--- src/rtl/cordic_pkg.sv ---
// cordic_pkg: shared types, arctangent table and angle constants for the iterative CORDIC
package cordic_pkg;
  typedef enum logic {ROTATION = 1'b0, VECTORING = 1'b1} mode_e;
  typedef enum logic [1:0] {IDLE, ITER, DONE} state_e;
  localparam logic [31:0] ATAN_TABLE [32] = '{
    32'h20000000, 32'h12E4051E, 32'h09FB385B, 32'h051111D4,
    32'h028B0D43, 32'h0145D7E1, 32'h00A2F61E, 32'h00517C55,
    32'h0028BE53, 32'h00145F2F, 32'h000A2F98, 32'h000517CC,
    32'h00028BE6, 32'h000145F3, 32'h0000A2FA, 32'h0000517D,
    32'h000028BE, 32'h0000145F, 32'h00000A30, 32'h00000518,
    32'h0000028C, 32'h00000146, 32'h000000A3, 32'h00000051,
    32'h00000029, 32'h00000014, 32'h0000000A, 32'h00000005,
    32'h00000003, 32'h00000001, 32'h00000001, 32'h00000000
  };
  function automatic logic [31:0] pi_half(input int w);
    return 32'(1) << (w - 2);
  endfunction
  function automatic logic [31:0] pi(input int w);
    return 32'(1) << (w - 1);
  endfunction
  function automatic logic [31:0] atan_scaled(input logic [4:0] i, input int w);
    logic [32:0] r;
    r = {1'b0, ATAN_TABLE[i]} + ((w < 32) ? (33'(1) << (31 - w)) : 33'(0));
    return 32'(r >> (32 - w));
  endfunction
endpackage

--- src/rtl/cordic_stage.sv ---
// cordic_stage: one combinational CORDIC micro-rotation, direction chosen by mode
module cordic_stage
  import cordic_pkg::*;
#(
  parameter int WIDTH = 16
) (
  input  logic signed [WIDTH+1:0] x,
  input  logic signed [WIDTH+1:0] y,
  input  logic        [WIDTH-1:0] z,
  input  logic        [4:0]       i,
  input  mode_e                   mode,
  output logic signed [WIDTH+1:0] x_n,
  output logic signed [WIDTH+1:0] y_n,
  output logic        [WIDTH-1:0] z_n
);
  logic                   d;
  logic signed [WIDTH+1:0] xs, ys;
  logic        [WIDTH-1:0] a;
  assign d   = (mode == VECTORING) ? y[WIDTH+1] : ~z[WIDTH-1];
  assign xs  = x >>> i;
  assign ys  = y >>> i;
  assign a   = WIDTH'(atan_scaled(i, WIDTH));
  assign x_n = d ? x - ys : x + ys;
  assign y_n = d ? y + xs : y - xs;
  assign z_n = d ? z - a : z + a;
endmodule

--- src/rtl/cordic_iter.sv ---
// cordic_iter: iterative CORDIC, one micro-rotation per clock, with quadrant pre-rotation at load
module cordic_iter
  import cordic_pkg::*;
#(
  parameter int WIDTH      = 16,
  parameter int ITERATIONS = 16
) (
  input  logic               CLK,
  input  logic               RST_N,
  input  logic               EN_request_put,
  input  logic [3*WIDTH:0]   request_put,
  output logic               RDY_request_put,
  input  logic               EN_response_get,
  output logic [3*WIDTH+3:0] response_get,
  output logic               RDY_response_get
);
  localparam int XW = WIDTH + 2;
  localparam logic [WIDTH-1:0] PH = WIDTH'(pi_half(WIDTH));
  localparam logic [4:0] LAST = 5'(ITERATIONS - 1);
  state_e               state_q, state_d;
  mode_e                mode_q, mode_d, mode_in;
  logic [4:0]           cnt_q, cnt_d;
  logic signed [XW-1:0] x_q, x_d, y_q, y_d, x_in, y_in, x_pre, y_pre, x_nx, y_nx;
  logic [WIDTH-1:0]     z_q, z_d, z_in, z_pre, z_nx;
  logic                 rot_p, rot_m;
  assign mode_in = mode_e'(request_put[3*WIDTH]);
  assign x_in    = XW'($signed(request_put[3*WIDTH-1 -: WIDTH]));
  assign y_in    = XW'($signed(request_put[2*WIDTH-1 -: WIDTH]));
  assign z_in    = request_put[WIDTH-1:0];
  // rot_p turns by -pi/2 giving (y,-x,z+pi/2); rot_m turns by +pi/2 giving (-y,x,z-pi/2)
  assign rot_p = (mode_in == VECTORING) ? (x_in[XW-1] & ~y_in[XW-1]) : (z_in[WIDTH-1 -: 2] == 2'b10);
  assign rot_m = (mode_in == VECTORING) ? (x_in[XW-1] & y_in[XW-1]) : (z_in[WIDTH-1 -: 2] == 2'b01);
  assign x_pre = rot_p ? y_in : rot_m ? -y_in : x_in;
  assign y_pre = rot_p ? -x_in : rot_m ? x_in : y_in;
  assign z_pre = rot_p ? z_in + PH : rot_m ? z_in - PH : z_in;
  cordic_stage #(.WIDTH(WIDTH)) u_stage (
    .x(x_q), .y(y_q), .z(z_q), .i(cnt_q), .mode(mode_q),
    .x_n(x_nx), .y_n(y_nx), .z_n(z_nx)
  );
  always_comb begin
    state_d = state_q;
    mode_d  = mode_q;
    cnt_d   = cnt_q;
    x_d     = x_q;
    y_d     = y_q;
    z_d     = z_q;
    case (state_q)
      IDLE: if (EN_request_put) begin
        state_d = ITER;
        mode_d  = mode_in;
        cnt_d   = '0;
        x_d     = x_pre;
        y_d     = y_pre;
        z_d     = z_pre;
      end
      ITER: begin
        x_d     = x_nx;
        y_d     = y_nx;
        z_d     = z_nx;
        cnt_d   = cnt_q + 5'd1;
        state_d = (cnt_q == LAST) ? DONE : ITER;
      end
      DONE:    state_d = EN_response_get ? IDLE : DONE;
      default: state_d = IDLE;
    endcase
  end
  always_ff @(posedge CLK or negedge RST_N) begin
    if (!RST_N) begin
      state_q <= IDLE;
      mode_q  <= ROTATION;
      cnt_q   <= '0;
      x_q     <= '0;
      y_q     <= '0;
      z_q     <= '0;
    end else begin
      state_q <= state_d;
      mode_q  <= mode_d;
      cnt_q   <= cnt_d;
      x_q     <= x_d;
      y_q     <= y_d;
      z_q     <= z_d;
    end
  end
  assign RDY_request_put  = state_q == IDLE;
  assign RDY_response_get = state_q == DONE;
  assign response_get     = {x_q, y_q, z_q};
endmodule

--- config.mk ---
export PLATFORM = asap7
export DESIGN_NAME = cordic_iter
export DESIGN_NICKNAME = d
export VERILOG_FILES = /design/src/rtl/cordic_pkg.sv /design/src/rtl/cordic_stage.sv /design/src/rtl/cordic_iter.sv
export SDC_FILE = /design/constraint.sdc
export NUM_CORES = 1
export LEC_CHECK = 0
export ABC_AREA = 0
export BUFFER_PORTS_ARGS = -buffer_cell BUFx4_ASAP7_75t_R
export CORE_MARGIN = 1
export CORE_UTILIZATION = 56
export CORNER = WC
export DETAILED_ROUTE_END_ITERATION = 8
export GPL_TIMING_DRIVEN = 0
export PLACE_DENSITY = 0.79
export RECOVER_POWER = 25
export SYNTH_ARGS = -nofsm -noshare
export SYNTH_HDL_FRONTEND = slang
export SYNTH_SLANG_ARGS = --single-unit
--- constraint.sdc ---
# times in ps, capacitances in fF
create_clock -name CLK -period 998 [get_ports CLK]
set_input_delay 49.9 -clock CLK [delete_from_list [all_inputs] [get_ports CLK]]
set_output_delay 49.9 -clock CLK [all_outputs]
set_load 5 [all_outputs]
======== After elaboration in Yosys (flattened, before gate mapping) ========
Memories as Yosys holds them, arrays and structs flattened.
Cells that the tools add are included.
storage, ports and cells
  bits of input ports ..................... 53
  memory bits (read-only) ................. 1,024
  memories kept ........................... 1
  output and inout bits ................... 54
  logic and storage cells ................. 63
  bits in registers ....................... 60
memory list
  memory            depth  bits a word  read ports  clocked after memory_dff  wr ports  RTL line          RTL
  (name not given)  32     32           1           0                         0         cordic_pkg.sv:23  r = {1'b0, ATAN_TABLE[i]} + ((w < 32) ? (33'(1) << (31 - w)) : 33'(0));
cells by class
  add/sub/neg operators ................... 12
  mux-type cells .......................... 26
  reductions and logical operators ........ 4
  equality and inequality tests ........... 6
  bitwise operators ....................... 5
  shift operators ......................... 2
  magnitude comparators ................... 1
operators with widths
  operator                count
  $mux 18                 8
  $pmux 18 s2             2
  $mux 16                 4
  $mux 32                 2
  $add 18x18->18          2
  $neg 16->18             2
  $sshr 18x5->18          2
  $sub 18x18->18          2
  $add 32x16->32 const B  1
  $pmux 16 s2             1
  $add 16x15->16 const B  1
  $add 16x16->16          1
  $sub 16x15->16 const B  1
  $sub 16x16->16          1
  $pmux 5 s2              1
  $ge 6x6->1 const B      1
  $mux 2                  3
  $not 5->6               1
  $pmux 2 s3              1
  $add 5x1->5 const B     1
  $eq 5x4->1 const B      1
  $mux 5                  1
  $eq 2x1->1 const B      2
  $eq 2x2->1 const B      2
  other kinds (7)         12

======== Longest topological paths before layout ========
Gate-level depths: netlist of run 1.
  word-level depth ........................ 8
  gate-level depth with buffers ........... 25
  mapped depth without buffers ............ 20

======== By module ========
Synthesis of run 1 repeated with hierarchy kept, for this count alone.
unflattened totals
  cell total of the unflattened synthesis .. 1,468
  area, all modules ....................... 167.714 µm²
modules (own cells, without submodules)
  module        instances  seq. area each (µm²)  area an instance (µm²)  cells an instance
  cordic_stage  1          0.000                 101.623                 947
  cordic_iter   1          22.745                66.091                  521

======== Least setup slack after synthesis of run 1 ========
No wires, ideal clock.
  path kind ............................... reg2reg
  start ................................... register y_q[17]
  end ..................................... register z_q[15]
  arrival time ............................ 1,147.4 ps
  setup time .............................. 12.3 ps
  path buffers ............................ 6
  data required time ...................... 985.7 ps
  clock period less this slack ............ 1,159.7 ps
  cell stages (with the launch flop) ...... 26
  path slack .............................. -161.7 ps
  cells stage by stage .................... DFFASRHQNx1 > BUFx6f > INVx4 > NOR2x1 > OR2x2 > BUFx3 > BUFx2 > BUFx2 > BUFx2 > AND2x2 > AO21x1 > OA211x2 > BUFx2 > FAx1 > FAx1 > MAJx2 > OA21x2 > OA21x2 > OA21x2 > OA21x2 > OA221x2 > OA31x2 > OA221x2 > AO21x1 > AO32x1 > AO21x1
between the ends
  word-level cells in the longest chain between the ends .. 3
RTL lines
  item                    RTL line            RTL
  from (decl)             cordic_iter.sv:23   logic signed [XW-1:0] x_q, x_d, y_q, y_d, x_in, y_in, x_pre, y_pre, x_nx, y_nx;
  from (signal assigned)  cordic_iter.sv:80   y_q <= y_d;
  $mux 1                  cordic_stage.sv:19  assign d = (mode == VECTORING) ? y[WIDTH+1] : ~z[WIDTH-1];
  $mux 16                 cordic_stage.sv:25  assign z_n = d ? z - a : z + a;
  $pmux 16 s2             cordic_iter.sv:47   case (state_q)
  to (signal assigned)    cordic_iter.sv:81   z_q <= z_d;
  to (decl)               cordic_iter.sv:24   logic [WIDTH-1:0] z_q, z_d, z_in, z_pre, z_nx;
No other way between the ends.
A chain may end at the register's enable or synchronous reset.

======== Final worst setup path of run 1 ========
  start ................................... register cnt_q[1]
  end ..................................... register y_q[16]
between the ends
  word-level cells in the longest chain between the ends .. 4
  elaborated cells on any way between the ends .. 5
  classes of those cells .................. add/sub (2); shift (1); mux (2)
RTL lines
  item                                                     RTL line            RTL
  from (decl)                                              cordic_iter.sv:22   logic [4:0] cnt_q, cnt_d;
  from (signal assigned)                                   cordic_iter.sv:78   cnt_q <= cnt_d;
  $sshr 18x5->18 *                                         cordic_stage.sv:20  assign xs = x >>> i;
  $sub 18x18->18 / $add 18x18->18 (equally long branches)  cordic_stage.sv:24  assign y_n = d ? y + xs : y - xs;
  $mux 18 *                                                cordic_stage.sv:24
  $pmux 18 s2 *                                            cordic_iter.sv:47
Mark *: on every way between the ends. The rest lies on a longest branch, timed or not.

==> qor.json, run 1 <==
{
  "clock_sinks": 60,
  "max_slew.worst_pin.slew_ps": 454.4,
  "critical_path.max_stage_delay_ps": 112,
  "critical_path_required_ps": 1074,
  "via_count": 16118,
  "worst_hold_startpoint": "EN_response_get",
  "yosys_warnings": 1,
  "grt.m4_usage_pct": 8.117,
  "worstHoldPathType": "in -> reg",
  "core_area_sq_um": 282.9,
  "synth.ff_latch_count": 60,
  "yosysSeqAreaShare_pct": 14.09,
  "h-tree-depth": 3,
  "crit_path_start_kind": "flop",
  "initial_core_util_pct": 57.05,
  "async_flop_share_pct": 100.0,
  "min_period_over_period_pct": 107.4,
  "synth_top_area_share_pct": 14.09,
  "main_area_contributors_after_synthesis": "DFFASRHQNx1_ASAP7_75t_R 14%, AO21x1_ASAP7_75t_R 7.9%, XNOR2x2_ASAP7_75t_R 6.9%, NAND2x1_ASAP7_75t_R 6.1%, OA21x2_ASAP7_75t_R 5.8%",
  "horizontal_die_dimension_microns": 18.98,
  "port_buffers": 106,
  "syn_to_final_growth_pct": 19.44,
  "cap_violations": 0,
  "worst_setup_end_kind": "flop",
  "achievable-frequency_ghz": 0.9326,
  "yosys.area.top_type": "DFFASRHQNx1_ASAP7_75t_R",
  "all_layer_gr_usage_pct": 17.48,
  "synth_ff_type": "DFFASRHQNx1_ASAP7_75t_R",
  "num_io_pins": 107,
  "synthesis.area_sq_um": 161.4,
  "first_pass_iters": 6,
  "clock_tree_from_tritoncts": "done",
  "crit_path_start": "cnt_q[1]$_DFFE_PN0P_",
  "grt_first_pass_wirelength_mm": 7.801,
  "largest_net_degree_at_the_start_of_global_routing": 61,
  "clock_skew_ps": 7.384,
  "first_iter_violations": 533,
  "largest_fanout_of_any_net_on_the_critical_path": 6,
  "syn_avg_cell_area_sq_um": 0.1151,
  "routedWlPerCell_microns": 2.973,
  "rr_endpoint": "y_q[16]$_DFFE_PN0P_",
  "setup.worst_path.end": "y_q[16]$_DFFE_PN0P_",
  "layout.filler_cells": 1557,
  "wl_mm": 5.379,
  "gp_congestion": 0.7333,
  "num-nets-final": 1738,
  "cts.clk_slew.worst_paths_ps": 38,
  "seqCellArea_sq_um": 22.74,
  "timing.reg2reg.worst_path_depth": 22,
  "report.final.setup_viol": 21,
  "m3_usage_pct": 34.81,
  "slowest_stage": "DFFASRHQNx1_ASAP7_75t_R",
  "final_layout_size_suffix_gt1_share_pct": 47.83,
  "multiInputGateArea_sq_um": 125.2,
  "die_area_sq_um": 360.1,
  "std_cell_rows": 62,
  "hpwl_mm": 4.061,
  "crit_path_cell_trace": "BUFx12, BUFx3, NAND2x1, OA211x2, OR3x1, AND3x2, OR2x2, XNOR2x2, FAx1, INVx1, OAI21x1, AO221x1, OA211x2, AO221x1, AO22x2, AO31x2, AO221x1, NAND3x1, OA21x2, XNOR2x1, OA21x2, OA22x2",
  "finalNonFillerCells": 1809,
  "r2r_start": "cnt_q[1]$_DFFE_PN0P_",
  "grt-ovfl-total": 0,
  "global_route.peak_usage_layer": "M2",
  "grt.m2_usage_pct": 37.50,
  "criticalPathCategory": "reg -> reg",
  "dp.cells": 1691,
  "cpMostUsedCell": "AO221x1_ASAP7_75t_R",
  "holdWs_ps": 10.76,
  "worst_ep_arrival_time_ps": 1148,
  "final-hold-violation-count": 0,
  "route.detailed.vias_per_inst": 8.910,
  "violations": "slew limit, setup timing",
  "synth.lib_cells_used.distinct": 46,
  "timing.final.ws_setup_ps": -74.31,
  "post-route-min-period_ps": 1072,
  "die_height_microns": 18.98,
  "grt_pass1_vias": 13704,
  "tritoncts.num_buffers": 9,
  "cts.root.buffer_cell": "BUFx4_ASAP7_75t_R",
  "synthesis.instances": 1402,
  "insertion_delay_ps": 100,
  "totalNegativeSetupSlack_ps": -797.9,
  "most_used_standard_cell_by_instance_count_after_synthesis": "AO21x1_ASAP7_75t_R",
  "final_antenna_net_count": 0,
  "post-route-drc-count": 0,
  "status": "finished, violations left",
  "maxSlewViolCount": 61,
  "antennaDiodeCount": 0,
  "maxSlewHeadroom_pct": -41.99,
  "worst-r2r-setup-slack_ps": -74,
  "max_buffers_root_to_sink": 2,
  "rsz0062_at_grt": "yes",
  "post_synth_most_frequent_cells": "145 x AO21x1_ASAP7_75t_R, 115 x INVx1_ASAP7_75t_R, 113 x NAND2x1_ASAP7_75t_R, 92 x OA21x2_ASAP7_75t_R, 83 x OR3x1_ASAP7_75t_R"
}
==> layout by cell type (no fill, tap or decap), drive strengths merged, types with 43 or more instances in the layout <==
cell | synthesis | layout
OR2 | 52 | 52
NAND2 | 113 | 113
XNOR2 | 77 | 77
TIEHI | 1 | 60
AND2 | 61 | 61
NOR2 | 59 | 59
INV | 122 | 127
AO221 | 43 | 43
OA211 | 80 | 80
BUF | 105 | 324
DFFASRHQN | 60 | 60
OR3 | 83 | 83
AO21 | 145 | 145
OA21 | 92 | 92
==> worst min-delay path by stage <==
stage	end	slack [ps]	cells after the start
2_1_floorplan	cnt_q[0]$_DFFE_PN0P_	22	0
3_3_place_gp	z_q[2]$_DFFE_PN0P_	84	1
3_5_place_dp	z_q[2]$_DFFE_PN0P_	84	1
4_1_cts	z_q[9]$_DFFE_PN0P_	7	4
5_1_grt	z_q[7]$_DFFE_PN0P_	5	4
6_report	state_q[1]$_DFFE_PN0P_	11	4
==> per-layer routing <==
layer  routed length [microns]  part of all wire, %
M7                          13                 0.24
M6                          16                 0.30
M5                         211                  3.9
M4                        1007                   19
M3                        2548                   47
M2                        1582                   29
==> cell families after synthesis <==
family          count (synthesis)  share of synthesized area, %
simple gates                  453                         25.67
fa+ha+maj                      33                         2.908
buf+inv                       227                         8.870
compound gates                522                         37.83
xor+xnor                      106                         10.60
flops                          60                         14.09
other cells                     1                       0.02710
==> stage by stage <==
| step | util (%) | area, sq um | worst slack [ps] |
|---|---|---|---|
| 2_1_floorplan | - | 165.5 | -54.21 |
| 3_3_place_gp | 63.58 | 179.9 | -151.3 |
| 3_5_place_dp | 63.58 | 179.9 | -151.4 |
| 4_1_cts | 67.37 | 190.6 | -67.78 |
| 5_1_grt | 68.14 | 192.8 | -90.31 |
| 6_report | 68.14 | 192.8 | -74.31 |
==> critical path: cells and delay by family, from the launching register on <==
| family | cells | cell delay [ps] |
|---|---|---|
| flops | 1 | 112 |
| simple gates | 5 | 193 |
| buf+inv | 3 | 122 |
| compound gates | 11 | 486 |
| xor+xnor | 2 | 88 |
| fa+ha+maj | 1 | 43 |
==> repair_timing <==
action                                  in CTS  in global routing
endpoints found under the setup margin      23                 22
resized for setup                           83                 17
hold buffers                                 5                  0
pin swaps                                   88                 61
hold endpoints to repair                    17                  0
cloned                                       3                  0
setup buffers                               77                 20
==> sequential cells by signal (all words and copies together) (netlist names) <==
signal,count
x_q,18
y_q,18
z_q,16
cnt_q,5
state_q,2
mode_q,1
==> layout make-up <==
| type | instances | share of cell area (%) |
|---|---|---|
| tie cells | 60 | 1.361 |
| repair buffers | 211 | 10.29 |
| clock inverters | 5 | 0.2193 |
| clock buffers | 11 | 0.6201 |
| well taps | 124 | 1.876 |
| multi-input cells | 1114 | 64.96 |
| flip-flops and latches | 60 | 11.80 |
| plain buffers | 102 | 5.982 |
| inverters | 122 | 2.889 |
Power of run 1 is not shown: default switching activity piles up to over one toggle a cycle in this logic, so the estimate is an artifact.
==> run 2, diff against run 1 <==
--- a/config.mk
+++ b/config.mk
@@ -7,13 +7,15 @@
 export LEC_CHECK = 0
 export ABC_AREA = 0
 export BUFFER_PORTS_ARGS = -buffer_cell BUFx4_ASAP7_75t_R
+export CAP_MARGIN = 20
 export CORE_MARGIN = 1
-export CORE_UTILIZATION = 56
+export CORE_UTILIZATION = 62
 export CORNER = WC
 export DETAILED_ROUTE_END_ITERATION = 8
 export GPL_TIMING_DRIVEN = 0
-export PLACE_DENSITY = 0.79
+export PLACE_DENSITY = 0.83
 export RECOVER_POWER = 25
 export SYNTH_ARGS = -nofsm -noshare
 export SYNTH_HDL_FRONTEND = slang
 export SYNTH_SLANG_ARGS = --single-unit
+export TNS_END_PERCENT = 20
==> constraint.sdc (replaced) <==
# times in ps, capacitances in fF
create_clock -name CLK -period 1000 [get_ports CLK]
set_input_delay 50 -clock CLK [delete_from_list [all_inputs] [get_ports CLK]]
set_output_delay 50 -clock CLK [all_outputs]
set_load 5 [all_outputs]
==> run 2 against run 1 <==
Net effect:
- the flow still finishes with violations (slew limit, setup timing)
- clock skew rose by 0.85 ps
- sequential share of layout area grew 0.22 points
- flip-flop and latch count is the same
- wire length decreased by 2.5%
- critical path type unchanged
- highest routed layer is now M6
==> qor.json, run 2 (same netlist as run 1, synthesis figures left out) <==
{
  "worst_ep_arrival_time": {"value": 1176, "unit": "ps", "change": "+28 ps"},
  "largest_net_degree_at_the_start_of_global_routing": {"value": 61, "change": "unchanged"},
  "cpMostUsedCell": "AO221x1_ASAP7_75t_R",
  "die_area": {"value": 328.9, "unit": "sq um", "change": "-8.7%"},
  "via_count": {"value": 15722, "change": "-2.5%"},
  "insertion_delay": {"value": 99, "unit": "ps", "change": "about the same"},
  "most-common-layout-cells": "142 x AO21x1_ASAP7_75t_R, 114 x BUFx4_ASAP7_75t_R, 112 x INVx1_ASAP7_75t_R, 110 x BUFx2_ASAP7_75t_R, 109 x NAND2x1_ASAP7_75t_R",
  "top_regs": "x_q (18), y_q (18), z_q (16)",
  "min_period_over_period": {"value": 110.3, "unit": "%", "change": "+2.8 points"},
  "num_io_pins": {"value": 107, "change": "unchanged"},
  "fin_util": {"value": 73.85, "unit": "%", "change": "+5.7 points"},
  "clock_sinks": {"value": 60, "change": "unchanged"},
  "dp.cells": {"value": 1685, "change": "-0.35%"},
  "crit_path_cell_trace": "BUFx12, BUFx12f, BUFx12f, NAND2x1, OA211x2, OR3x1, AO21x2, AND4x1, XNOR2x2, FAx1, INVx1, OAI21x1, AO221x1, OA211x2, AO221x1, AO22x2, AO31x2, AO221x1, NAND3x1, OA21x2, XNOR2x1, OA21x2, OA22x2",
  "final_antenna_net_count": {"value": 0, "change": "unchanged"},
  "timing.final.ws_setup": {"value": -102.7, "unit": "ps", "change": "-28.44 ps"},
  "timing.critical_path.buf_inv": {"value": 4, "change": "+1"},
  "layout.cells.most_common": "AO21x1_ASAP7_75t_R",
  "criticalPathCategory": "reg -> reg",
  "clock_tree_from_tritoncts": "done",
  "wl": {"value": 5.247, "unit": "mm", "change": "-2.5%"},
  "final-hold-violation-count": {"value": 0, "change": "unchanged"},
  "rsz0062_at_grt": "yes",
  "initial_core_util": {"value": 62.97, "unit": "%", "change": "+5.9 points"},
  "worstHoldPathType": "in -> reg",
  "report.final.setup_viol": {"value": 21, "change": "unchanged"},
  "layout.filler_cells": {"value": 1414, "change": "-9.2%"},
  "tritoncts.num_buffers": {"value": 9, "change": "unchanged"},
  "critical_path.top_delay_family": "compound AO/OA/AOI/OAI gates",
  "grt-ovfl-total": {"value": 0, "change": "unchanged"},
  "max_buffers_root_to_sink": {"value": 2, "change": "unchanged"},
  "h-tree-depth": {"value": 3, "change": "unchanged"},
  "clock_skew": {"value": 8.232, "unit": "ps", "change": "+0.8477 ps"},
  "maxSlewHeadroom": {"value": -42.27, "unit": "%", "change": "-0.28 points"},
  "seqCellArea": {"value": 22.74, "unit": "sq um", "change": "unchanged"},
  "post-route-min-period": {"value": 1103, "unit": "ps", "change": "+30.44 ps"},
  "post_place_setup_slack": {"value": -157.6, "unit": "ps", "change": "-6.171 ps"},
  "largest_fanout_of_any_net_on_the_critical_path": {"value": 7, "change": "+1"},
  "finalNonFillerCells": {"value": 1771, "change": "-2.1%"},
  "achievable-frequency": {"value": 0.9068, "unit": "GHz", "change": "-2.8%"},
  "route.detailed.vias_per_inst": {"value": 8.877, "change": "-0.36%"},
  "critical_path_required": {"value": 1074, "unit": "ps", "change": "about the same"},
  "gp_congestion": {"value": 0.6893, "change": "-6.0%"},
  "maxSlewViolCount": {"value": 61, "change": "unchanged"},
  "slowest_stage": "DFFASRHQNx1_ASAP7_75t_R",
  "port_buffers": {"value": 106, "change": "unchanged"},
  "syn_to_final_growth_pct": 17.29,
  "horizontal_die_dimension": {"value": 18.14, "unit": "microns", "change": "-4.4%"},
  "num-nets-final": {"value": 1706, "change": "-1.8%"},
  "hpwl": {"value": 4.020, "unit": "mm", "change": "-1.0%"},
  "all_layer_gr_usage": {"value": 18.56, "unit": "%", "change": "+1.1 points"},
  "post-route-drc-count": {"value": 0, "change": "unchanged"},
  "antennaDiodeCount": {"value": 0, "change": "unchanged"},
  "worst_setup_end_kind": "flop",
  "critical_path.max_stage_delay": {"value": 114, "unit": "ps", "change": "about the same"},
  "cts.clk_slew.worst_paths": {"value": 42, "unit": "ps", "change": "+4 ps"},
  "max_slew.worst_pin.slew": {"value": 455.3, "unit": "ps", "change": "+0.8901 ps"},
  "die_height": {"value": 18.14, "unit": "microns", "change": "-4.4%"},
  "cap_violations": {"value": 0, "change": "unchanged"},
  "multiInputGateArea": {"value": 125.0, "unit": "sq um", "change": "-0.20%"},
  "core_area": {"value": 256.3, "unit": "sq um", "change": "-9.4%"},
  "first_pass_iters": {"value": 6, "change": "unchanged"},
  "routedWlPerCell": {"value": 2.963, "unit": "microns", "change": "-0.36%"},
  "crit_path_start_kind": "flop",
  "grt_first_pass_wirelength": {"value": 7.529, "unit": "mm", "change": "-3.5%"},
  "grt_pass1_vias": {"value": 13526, "change": "-1.3%"},
  "cts.root.buffer_cell": "BUFx4_ASAP7_75t_R",
  "violations": "slew limit, setup timing",
  "status": "finished, violations left",
  "final_layout_size_suffix_gt1_share": {"value": 46.70, "unit": "%", "change": "-1.1 points"},
  "std_cell_rows": {"value": 59, "change": "-4.8%"},
  "first_iter_violations": {"value": 426, "change": "-20%"}
}
==> run 2: cell types whose count changed in the layout (fill, tap and decap cells not counted), sizes merged <==
cell	delta
BUF	-33
CKINVDC	+1
==> run 2: routing by layer <==
layer / global-route usage, % / vias to the layer above / routed length (microns)
M1: - / 5472 / -
M2: 39.91 / 8130 / 1443
M3: 38.97 / 1844 / 2563
M4: 6.624 / 254 / 997
M5: 4.876 / 22 / 225
M6: 0 / 0 / 17
M7: 0.03472 / - / 0
==> run 2: worst paths after layout <==
| path | slack (ps) | cells after the start | startpoint | to |
|---|---|---|---|---|
| min in group asynchronous | 70 | 2 | RST_N | z_q[14]$_DFFE_PN0P_ |
| setup reg to reg | -103 | 23 | cnt_q[1]$_DFFE_PN0P_ | y_q[16]$_DFFE_PN0P_ |
| setup / recovery | -103 | 23 | cnt_q[1]$_DFFE_PN0P_ | y_q[16]$_DFFE_PN0P_ |
| hold / removal | 8 | 4 | request_put[9] | z_q[9]$_DFFE_PN0P_ |
| hold reg to reg | 87 | 1 | z_q[2]$_DFFE_PN0P_ | z_q[2]$_DFFE_PN0P_ |
| max in group asynchronous | 827 | 2 | RST_N | x_q[14]$_DFFE_PN0P_ |
==> run 2: timing repair <==
item | 4_1_cts | 5_1_grt
setup buffers | 37 | 29
cloned | 0 | 1
hold buffers | 5 | 0
resized for setup | 51 | 25
endpoints found under the hold margin | 9 | 0
endpoints found under the setup margin | 22 | 22
pin swaps | 34 | 34
==> run 2: tightest hold or removal path, stage by stage <==
cell                 delay, ps
BUFx4_ASAP7_75t_R           34
OAI22x1_ASAP7_75t_R         17
NAND2x1_ASAP7_75t_R         13
OA21x2_ASAP7_75t_R          24
==> run 2: layout make-up <==
class | count | area share (%)
Buffer | 103 | 5.814
Multi-Input combinational cell | 1114 | 66.02
Timing Repair Buffer | 178 | 9.010
Clock buffer | 10 | 0.5930
Sequential cell | 60 | 12.01
Tie cell | 60 | 1.386
Inverter | 122 | 2.942
Tap cell | 118 | 1.817
Clock inverter | 6 | 0.4005
==> run 2: per-stage QoR <==
step / area (sq um) / hold WS, ps / TNS [ps]
2_1_floorplan: 165.0 / 21.75 / -185.5
3_3_place_gp: 179.3 / 84.33 / -1132
3_5_place_dp: 179.3 / 86.15 / -1182
4_1_cts: 186.2 / 8.823 / -801.2
5_1_grt: 189.3 / 5.361 / -1387
6_report: 189.3 / 8.443 / -1205
Power of run 2 is left out for the same reason.
==> run 3, diff against run 2 <==
--- a/config.mk
+++ b/config.mk
@@ -6,7 +6,7 @@
 export NUM_CORES = 1
 export LEC_CHECK = 0
 export ABC_AREA = 0
-export BUFFER_PORTS_ARGS = -buffer_cell BUFx4_ASAP7_75t_R
+export BUFFER_PORTS_ARGS = -buffer_cell BUFx2_ASAP7_75t_R
 export CAP_MARGIN = 20
 export CORE_MARGIN = 1
 export CORE_UTILIZATION = 62
==> run 3 against run 2 <==
Net effect:
- the run ends with setup timing unresolved
- flip-flop and latch count unchanged
- utilization down 1.2 points
- maximum frequency up 1.5%
- global-route usage up 0.21 points
- first-iteration DRC count up 34%
- clock skew down 0.42 ps
- critical endpoint unchanged
- highest routed layer is now M7
==> qor.json, run 3 (same netlist as run 1, synthesis figures left out) <==
{
  "status": "finished, violations left",
  "violations": "setup timing",
  "syn_to_final_growth_pct": 15.31,
  "cts.root.buffer_cell": "BUFx4_ASAP7_75t_R",
  "layout.cells.most_common": "BUFx2_ASAP7_75t_R",
  "initial_core_util": {"value": 62.97, "unit": "%", "change": "unchanged"},
  "port_buffers": {"value": 106, "change": "unchanged"},
  "layout.filler_cells": {"value": 1411, "change": "-0.21%"},
  "cap_violations": {"value": 0, "change": "unchanged"},
  "h-tree-depth": {"value": 3, "change": "unchanged"},
  "die_area": {"value": 328.9, "unit": "sq um", "change": "unchanged"},
  "std_cell_rows": {"value": 59, "change": "unchanged"},
  "gp_congestion": {"value": 0.7000, "change": "+1.6%"},
  "crit_path_start": "cnt_q[1]$_DFFE_PN0P_",
  "final_antenna_net_count": {"value": 0, "change": "unchanged"},
  "maxSlewViolCount": {"value": 0, "change": "-100%"},
  "via_count": {"value": 15810, "change": "+0.56%"},
  "largest_fanout_of_any_net_on_the_critical_path": {"value": 10, "change": "+3"},
  "hpwl": {"value": 4.005, "unit": "mm", "change": "-0.37%"},
  "cts.clk_slew.worst_paths": {"value": 43, "unit": "ps", "change": "about the same"},
  "core_area": {"value": 256.3, "unit": "sq um", "change": "unchanged"},
  "routedWlPerCell": {"value": 2.969, "unit": "microns", "change": "+0.21%"},
  "wl": {"value": 5.246, "unit": "mm", "change": "about the same"},
  "crit_path_cell_trace": "BUFx12, BUFx6f, NAND2x1, OA211x2, OA21x2, OR3x1, OR2x6, XNOR2x2, FAx1, INVx1, OAI21x1, AO221x1, OA211x2, AO221x1, AO22x2, AO31x2, AO221x1, NAND3x1, OA21x2, XNOR2x1, OA21x2, OA22x2",
  "wl_m2": {"value": 1.448, "unit": "mm", "change": "+0.35%"},
  "grt_first_pass_wirelength": {"value": 7.586, "unit": "mm", "change": "+0.76%"},
  "fin_util": {"value": 72.61, "unit": "%", "change": "-1.2 points"},
  "maxSlewHeadroom": {"value": 37.23, "unit": "%", "change": "+80 points"},
  "grt.m4_usage": {"value": 8.412, "unit": "%", "change": "+1.8 points"},
  "multiInputGateArea": {"value": 125.1, "unit": "sq um", "change": "about the same"},
  "rsz0062_at_grt": "yes",
  "finalNonFillerCells": {"value": 1767, "change": "-0.23%"},
  "timing.reg2reg.worst_path_depth": {"value": 22, "change": "-4.3%"},
  "setup.worst_path.end": "y_q[16]$_DFFE_PN0P_",
  "final-hold-violation-count": {"value": 0, "change": "unchanged"},
  "worst_setup_end_kind": "flop",
  "crit_path_start_kind": "flop",
  "m4RoutedLength": {"value": 1.028, "unit": "mm", "change": "+3.1%"},
  "insertion_delay": {"value": 101, "unit": "ps", "change": "+2 ps"},
  "critical_path.max_stage_delay": {"value": 113, "unit": "ps", "change": "about the same"},
  "post-route-min-period": {"value": 1086, "unit": "ps", "change": "-16.32 ps"},
  "achievable-frequency": {"value": 0.9205, "unit": "GHz", "change": "+1.5%"},
  "dp.cells": {"value": 1687, "change": "+0.12%"},
  "critical_path_required": {"value": 1075, "unit": "ps", "change": "+2 ps"},
  "max_slew.worst_pin.slew": {"value": 200.9, "unit": "ps", "change": "-254.4 ps"},
  "slowest_stage": "DFFASRHQNx1_ASAP7_75t_R",
  "top_regs": "x_q (18), y_q (18), z_q (16)",
  "grt-ovfl-total": {"value": 0, "change": "unchanged"},
  "first_iter_violations": {"value": 570, "change": "+34%"},
  "rr_endpoint": "y_q[16]$_DFFE_PN0P_",
  "report.final.setup_viol": {"value": 19, "change": "-9.5%"},
  "min_period_over_period": {"value": 108.6, "unit": "%", "change": "-1.6 points"},
  "first_pass_iters": {"value": 4, "change": "-2"},
  "clock_skew": {"value": 7.814, "unit": "ps", "change": "-0.4183 ps"},
  "r2r_start": "cnt_q[1]$_DFFE_PN0P_",
  "num-nets-final": {"value": 1702, "change": "-0.23%"},
  "antennaDiodeCount": {"value": 0, "change": "unchanged"},
  "tritoncts.num_buffers": {"value": 9, "change": "unchanged"},
  "die_height": {"value": 18.14, "unit": "microns", "change": "unchanged"},
  "m3_usage": {"value": 38.40, "unit": "%", "change": "-0.57 points"},
  "largest_net_degree_at_the_start_of_global_routing": {"value": 27, "change": "-56%"},
  "route.detailed.vias_per_inst": {"value": 8.947, "change": "+0.79%"},
  "final_layout_size_suffix_gt1_share": {"value": 46.57, "unit": "%", "change": "-0.13 points"},
  "global_route.peak_usage_layer": "M2",
  "max_buffers_root_to_sink": {"value": 2, "change": "unchanged"},
  "timing.final.ws_setup": {"value": -86.42, "unit": "ps", "change": "+16.32 ps"},
  "dr_wl_m3": {"value": 2.532, "unit": "mm", "change": "-1.2%"},
  "seqCellArea": {"value": 22.74, "unit": "sq um", "change": "unchanged"},
  "post-route-drc-count": {"value": 0, "change": "unchanged"},
  "most-common-layout-cells": "216 x BUFx2_ASAP7_75t_R, 141 x AO21x1_ASAP7_75t_R, 112 x INVx1_ASAP7_75t_R, 112 x NAND2x1_ASAP7_75t_R, 92 x OA21x2_ASAP7_75t_R",
  "worst-r2r-setup-slack": {"value": -86, "unit": "ps", "change": "+16 ps"},
  "criticalPathCategory": "reg -> reg",
  "clock_sinks": {"value": 60, "change": "unchanged"},
  "clock_tree_from_tritoncts": "done",
  "grt.m2_usage": {"value": 39.76, "unit": "%", "change": "-0.15 points"},
  "all_layer_gr_usage": {"value": 18.78, "unit": "%", "change": "+0.21 points"},
  "worstHoldPathType": "in -> reg",
  "grt_pass1_vias": {"value": 13568, "change": "+0.31%"},
  "worst_ep_arrival_time": {"value": 1162, "unit": "ps", "change": "-14 ps"},
  "num_io_pins": {"value": 107, "change": "unchanged"},
  "horizontal_die_dimension": {"value": 18.14, "unit": "microns", "change": "unchanged"}
}
## run 3: changes by cell type in the layout (fill, tap and decap cells not counted), moves of 3 or more
cell and change:
BUFx2_ASAP7_75t_R +106, BUFx6f_ASAP7_75t_R +4, NAND2x1_ASAP7_75t_R +3, NAND2x2_ASAP7_75t_R -3
BUFx4_ASAP7_75t_R -105, BUFx3_ASAP7_75t_R -6
## run 3: repair_timing
action / CTS / global route
hold buffers: 9 / 0
setup buffers: 45 / 14
endpoints found under the setup margin: 23 / 21
resized for setup: 76 / 12
pin swaps: 41 / 32
endpoints found under the hold margin: 23 / 0
## run 3: layer usage
layer | vias to the layer above | part of all wire, %
M1 | 5462 | -
M2 | 8209 | 28
M3 | 1868 | 48
M4 | 247 | 20
M5 | 20 | 4.0
M6 | 4 | 0.34
M7 | - | 0.17
## run 3: critical path, delay by kind of cell (launching register included)
kind            cells  cell delay (ps)
simple gates        4              154
xor+xnor            2               93
compound gates     12              522
buf+inv             3              123
fa+ha+maj           1               50
flops               1              113
## run 3: final cells by class
type	count	area share [%]
Tap cell	118	1.849
Inverter	122	2.992
Sequential cell	60	12.22
Clock buffer	10	0.6032
Clock inverter	6	0.5797
Tie cell	60	1.410
Timing Repair Buffer	176	7.230
Multi-Input combinational cell	1114	67.19
Buffer	101	5.930
## run 3: worst min-delay path by stage
stage                        endpoint  depth (start not counted)  slack (ps)                from
2_1_floorplan    cnt_q[0]$_DFFE_PN0P_                          0          22               RST_N
3_3_place_gp       z_q[2]$_DFFE_PN0P_                          1          84  z_q[2]$_DFFE_PN0P_
3_5_place_dp      z_q[13]$_DFFE_PN0P_                          1          58               RST_N
4_1_cts        state_q[1]$_DFFE_PN0P_                          4           2     EN_response_get
5_1_grt        state_q[1]$_DFFE_PN0P_                          4         0.3     EN_response_get
6_report       state_q[1]$_DFFE_PN0P_                          4           4     EN_response_get
## run 3: stage by stage
stage | hold slack (ps) | worst slack (ps) | cell area [sq um] | TNS [ps]
detailed placement | 58.18 | -164.9 | 176.9 | -1262
finish | 3.864 | -86.42 | 186.1 | -718.3
global placement | 84.10 | -150.5 | 176.2 | -1146
global route | 0.3116 | -97.73 | 186.1 | -952.8
floorplan | 21.75 | -55.01 | 165.0 | -185.5
CTS | 2.028 | -68.71 | 185.3 | -543.9
Power of run 3 is left out for the same reason.
